$ cat src/rtl/tx_byte_serializer.sv
// tx_byte_serializer: FIFO-buffered byte-to-bit serializer with idle-symbol fill
// and a startup sync phase of MIN_SYNC idle symbols.
module tx_byte_serializer #(
    parameter int         DEPTH     = 8,
    parameter logic [7:0] IDLE_SYM  = 8'hBC,
    parameter int         MIN_SYNC  = 4,
    parameter bit         MSB_FIRST = 1'b0
) (
    input  logic                     clk,
    input  logic                     reset,
    input  logic                     enable,
    input  logic [7:0]               data_in,
    input  logic                     valid_in,
    output logic                     serial_out,
    output logic                     bit_valid,
    output logic                     sym_start,
    output logic                     active,
    output logic [$clog2(DEPTH):0]   fifo_count,
    output logic                     overflow
);
    localparam int AW = $clog2(DEPTH);
    localparam int SW = $clog2(MIN_SYNC + 1);
    localparam logic [AW:0]   FULL      = (AW+1)'(DEPTH);
    localparam logic [SW-1:0] SYNC_LAST = SW'(MIN_SYNC - 1);
    localparam logic [1:0] S_IDLE = 2'd0, S_SYNC = 2'd1, S_ACT = 2'd2;

    logic [1:0]    state_q, state_d;
    logic [2:0]    cnt_q, cnt_d;
    logic [7:0]    sh_q, sh_d;
    logic          dv_q, dv_d;
    logic          stop_q, stop_d;
    logic [SW-1:0] sync_q, sync_d;
    logic [AW-1:0] wp_q, rp_q;
    logic [AW:0]   count_q, count_d;
    logic          ovf_q;
    logic [7:0]    mem [DEPTH];
    logic          wr, bnd, leave, pop;

    always_comb begin
        wr      = valid_in && count_q != FULL;
        bnd     = state_q != S_IDLE && cnt_q == 3'd7;
        leave   = stop_q || !enable;
        pop     = bnd && state_q == S_ACT && !leave && count_q != '0;
        count_d = count_q + (AW+1)'(wr) - (AW+1)'(pop);
        state_d = state_q;
        cnt_d   = state_q == S_IDLE ? 3'd0 : cnt_q + 3'd1;
        sh_d    = MSB_FIRST ? {sh_q[6:0], 1'b0} : {1'b0, sh_q[7:1]};
        dv_d    = dv_q;
        sync_d  = sync_q;
        // a disable request is latched so a late re-enable cannot cancel the return to IDLE
        stop_d  = stop_q | (state_q != S_IDLE && !enable);
        if (state_q == S_IDLE) begin
            stop_d  = 1'b0;
            dv_d    = 1'b0;
            sh_d    = enable ? IDLE_SYM : 8'h00;
            state_d = enable ? S_SYNC : S_IDLE;
        end else if (bnd && leave) begin
            state_d = S_IDLE;
            sh_d    = 8'h00;
            dv_d    = 1'b0;
            sync_d  = '0;
            stop_d  = 1'b0;
        end else if (bnd && state_q == S_SYNC) begin
            sh_d    = IDLE_SYM;
            dv_d    = 1'b0;
            sync_d  = sync_q == SYNC_LAST ? '0 : sync_q + SW'(1);
            state_d = sync_q == SYNC_LAST ? S_ACT : S_SYNC;
        end else if (bnd) begin
            sh_d = pop ? mem[rp_q] : IDLE_SYM;
            dv_d = pop;
        end
    end

    always_ff @(posedge clk) begin
        if (wr) mem[wp_q] <= data_in;
    end

    always_ff @(posedge clk) begin
        if (reset) begin
            state_q <= S_IDLE;
            cnt_q   <= 3'd0;
            sh_q    <= 8'h00;
            dv_q    <= 1'b0;
            stop_q  <= 1'b0;
            sync_q  <= '0;
            wp_q    <= '0;
            rp_q    <= '0;
            count_q <= '0;
            ovf_q   <= 1'b0;
        end else begin
            state_q <= state_d;
            cnt_q   <= cnt_d;
            sh_q    <= sh_d;
            dv_q    <= dv_d;
            stop_q  <= stop_d;
            sync_q  <= sync_d;
            wp_q    <= wr ? wp_q + AW'(1) : wp_q;
            rp_q    <= pop ? rp_q + AW'(1) : rp_q;
            count_q <= count_d;
            ovf_q   <= ovf_q | (valid_in && !wr);
        end
    end

    assign serial_out = MSB_FIRST ? sh_q[7] : sh_q[0];
    assign bit_valid  = dv_q;
    assign sym_start  = state_q != S_IDLE && cnt_q == 3'd0;
    assign active     = state_q == S_ACT;
    assign fifo_count = count_q;
    assign overflow   = ovf_q;
endmodule

$ cat config.mk
export PLATFORM = asap7
export DESIGN_NAME = tx_byte_serializer
export DESIGN_NICKNAME = d
export VERILOG_FILES = /design/src/rtl/tx_byte_serializer.sv
export SDC_FILE = /design/constraint.sdc
export NUM_CORES = 1
export LEC_CHECK = 0
export ABC_CLOCK_PERIOD_IN_PS = 445
export BUFFER_PORTS_ARGS = -buffer_cell BUFx2_ASAP7_75t_R
export CORE_AREA = 1.2 1.2 15.9 16.1
export CORNER = TC
export CTS_BUF_LIST = BUFx8_ASAP7_75t_R
export DETAILED_ROUTE_END_ITERATION = 8
export DIE_AREA = 0 0 17.1 17.3
export SYNTH_ARGS = -nofsm -noshare
export SYNTH_HDL_FRONTEND = slang
export SYNTH_SLANG_ARGS = --single-unit
$ cat constraint.sdc
# times in ps, capacitances in fF
create_clock -name clk -period 445 [get_ports clk]
set_input_delay 44.5 -clock clk [delete_from_list [all_inputs] [get_ports clk]]
set_output_delay 44.5 -clock clk [all_outputs]
set_load 2 [all_outputs]
==> results.toml <==
[layout]
drive_above_1_share_pct = 32.3
syn2layout_area_growth_pct = 8.59
multi_input_comb_area_um2 = 31.2
stdcell_count = 601
insertedDiodeCount = 0
fill_cells = 980
fin_nets = 501
utilization_pct = 32.3
regArea_um2 = 28.0

[logic_synthesis]
syn_area_um2 = 63.5
yosys_warnings = 1
yosysUniqueCellTypes = 29
yosys.area.top_type = "DFFHQNx1"
ys_ff_latch = 96
synthCells = 484
syn_area_per_cell_um2 = 0.131
synth_nets = 497
yosys.area.top_type_share_pct = 44.1
synth_seq_area_share_pct = 44.1
synth.area.top_cells = "DFFHQNx1 44%, NAND2x1 13%, OA21x2 8.2%"

[grt]
grt_max_degree = 29
grt_pass1_wl_um = 1830
track_usage_pct = 4.76
grt_overflow = 0
grt_pass1_vias = 3732

[placed_design]
place_congestion = 0.520
post-dp-hpwl_um = 777
io_buffers = 20
dp_slack_ps = 75.4
dp_cells = 584

[clocking]
cts_tree = "done"
htreeDepth = 3
clkTransAtPathRegs_ps = 19
cts_buffers = 9
clockBufferDepth = 2
worst_skew_pair.late_latency_ps = 58
cts.repair.resized = 0
cts.root.buffer_cell = "BUFx8"
clock-sinks = 96

[sta]
hold_viol = 0
min_period_over_period_pct = 82.9
period_needed_ps = 369
worst_slack_ps = 76.2
maxSlewViolCount = 0
grt_setup_unrepaired = "false"
skew_ps = 4.66
worst_pin_slew_ps = 164
max_freq_ghz = 2.71
setup_viol = 0
setup_tns_ps = 0
relSlewSlack_pct = 48.6

[floorplan]
io-pin-count = 21
die_w_um = 17.1
die_area_um2 = 296
placeableCoreArea_um2 = 213
start_util_pct = 29.8
num_rows = 54
fp.dieH_um = 17.3

[route]
avgViaCountPerCell = 6.60
drc = 0
routed-wl-m3_um = 532
wl_per_cell_um = 1.87
num_vias = 3966
m2_length_um = 498
ant_nets = 0
route.m4.wl_um = 73
drt-initial-drc-count = 69
wirelength_um = 1130
drt-pass1-iter-count = 3

[worst_setup_path]
cp.arrival_ps = 413
cpPeakStageDelay_ps = 69
path_buf_inv = 0
path_delay_family = "simple AND/OR/NAND/NOR gates"
ff2ff_path_depth = 8
start_kind = "flop"
crit_path_end_kind = "flop"
critPathKind = "reg -> reg"
path_cells = "OR3x1, OR5x1, XNOR2x2, OR2x2, FAx1, XNOR2x2, XNOR2x2, AND2x2"
crit_fanout = 9
worstSetupPathDepth = 8
crit_slowest_cell = "DFFHQNx1"
path_common_cell = "XNOR2x2"
critPathRequiredTime_ps = 489

[power_and_ir_drop]
ir_drop_uv = 2480
power_density_nw_per_um2 = 11800
fin_total_pwr_mw = 0.814
p_leak_nw = 57.7

[outcome]
status = "finished, final reports clean"

[flow_run]
drv_cap = 0

[min_path]
worstHoldPathCells = 3
hp-class = "in -> reg"
flip-flops by register name (all words and copies together), names as in the netlist, named ones only:
signal,count
state_q,2
stop_q,1
bit_valid,1
sh_q,8
overflow,1
rp_q,3
wp_q,3
mem,64
cnt_q,3
fifo_count,4
sync_q,3
final timing paths:
check	start	end	slack [ps]
worst max-delay path	cnt_q[0]$_SDFF_PP0_	fifo_count[2]$_SDFF_PP0_	76
worst min-delay path	reset	state_q[0]$_SDFFE_PP0P_	16
worst max register to register	cnt_q[0]$_SDFF_PP0_	fifo_count[2]$_SDFF_PP0_	76
worst min register to register	sh_q[2]$_SDFF_PP0_	sh_q[1]$_SDFF_PP0_	62
worst reg2reg max path, delay by kind of cell (launching register included):
kind          cells  stage delay, ps
xor+xnor          3             103
simple gates      4             161
fa+ha+maj         1              24
flops             1              69
placed cells by master, fill, tap and decap left out, drive strengths merged:
master    n
INV      47
AO32      7
OR5       2
OR3      11
OR2       3
AND3     11
AO21     19
OA21     51
NAND2    98
XNOR2     6
OAI21     6
AO31      1
OA211    20
FA        1
BUF      33
AO33      7
NOR2     22
OA31      1
DFFHQN   96
OR4      12
AND2     24
AND4      5
XOR2      4
AOI21     2
CKINVDC   3
AO221     1
layout make-up:
cell class | instances | share of cell area (%)
repair buffers | 24 | 2.60
inverters | 43 | 2.77
flip-flops and latches | 96 | 40.6
clock inverters | 7 | 1.97
clock buffers | 9 | 2.28
well taps | 108 | 4.57
multi-input cells | 314 | 45.2
logic make-up (layout without fill, tap and decap cells):
family / count (synthesis) / count (layout) / share of synthesized area (%)
adder cells (fa/ha/maj): 1 / 1 / 0.321
AND/OR/NAND/NOR: 188 / 188 / 26.5
buffers and inverters: 74 / 83 / 6.82
XOR/XNOR: 10 / 10 / 2.53
AO/OA/AOI/OAI: 115 / 115 / 19.8
flip-flops: 96 / 96 / 44.1
repair_timing:
item,in CTS,in global routing
hold endpoints to repair,1,0
setup buffers,0,0
hold buffers,1,0
stage by stage:
stage	area (um2)	hold WS [ps]
floorplan	63.5	39.2
global placement	66.0	60.5
detailed placement	66.0	61.3
CTS	69.0	14.6
global route	69.0	15.1
finish	69.0	15.8
report_power, final:
group	leakage [nW]	internal [mW]	switching, mW
logic	33.2	0.129	0.0811
registers	21.5	0.368	0.0549
clock network	3.06	0.0792	0.102
cells in the mapped netlist:
cell	count
AND2x2	23
AND2x4	1
AND3x1	11
AND4x1	5
AO21x1	19
AO221x1	1
AO31x2	1
AO32x1	7
AO33x2	7
AOI21x1	2
BUFx2	24
BUFx3	6
BUFx6f	1
DFFHQNx1	96
FAx1	1
INVx1	41
INVx2	2
NAND2x1	98
NOR2x1	22
OA211x2	20
OA21x2	51
OA31x2	1
OAI21x1	6
OR2x2	3
OR3x1	11
OR4x1	12
OR5x1	2
XNOR2x2	6
XOR2x2	4
layer usage:
layer	share of wire, %	global-route usage [%]	vias up
M1	-	-	1623
M2	44	11.0	2182
M3	47	9.19	144
M4	6.5	2.02	17
M5	1.9	0.952	0
M6	0	0	0
M7	0	0	-
No activity file was read; power rests on OpenSTA's default activity.
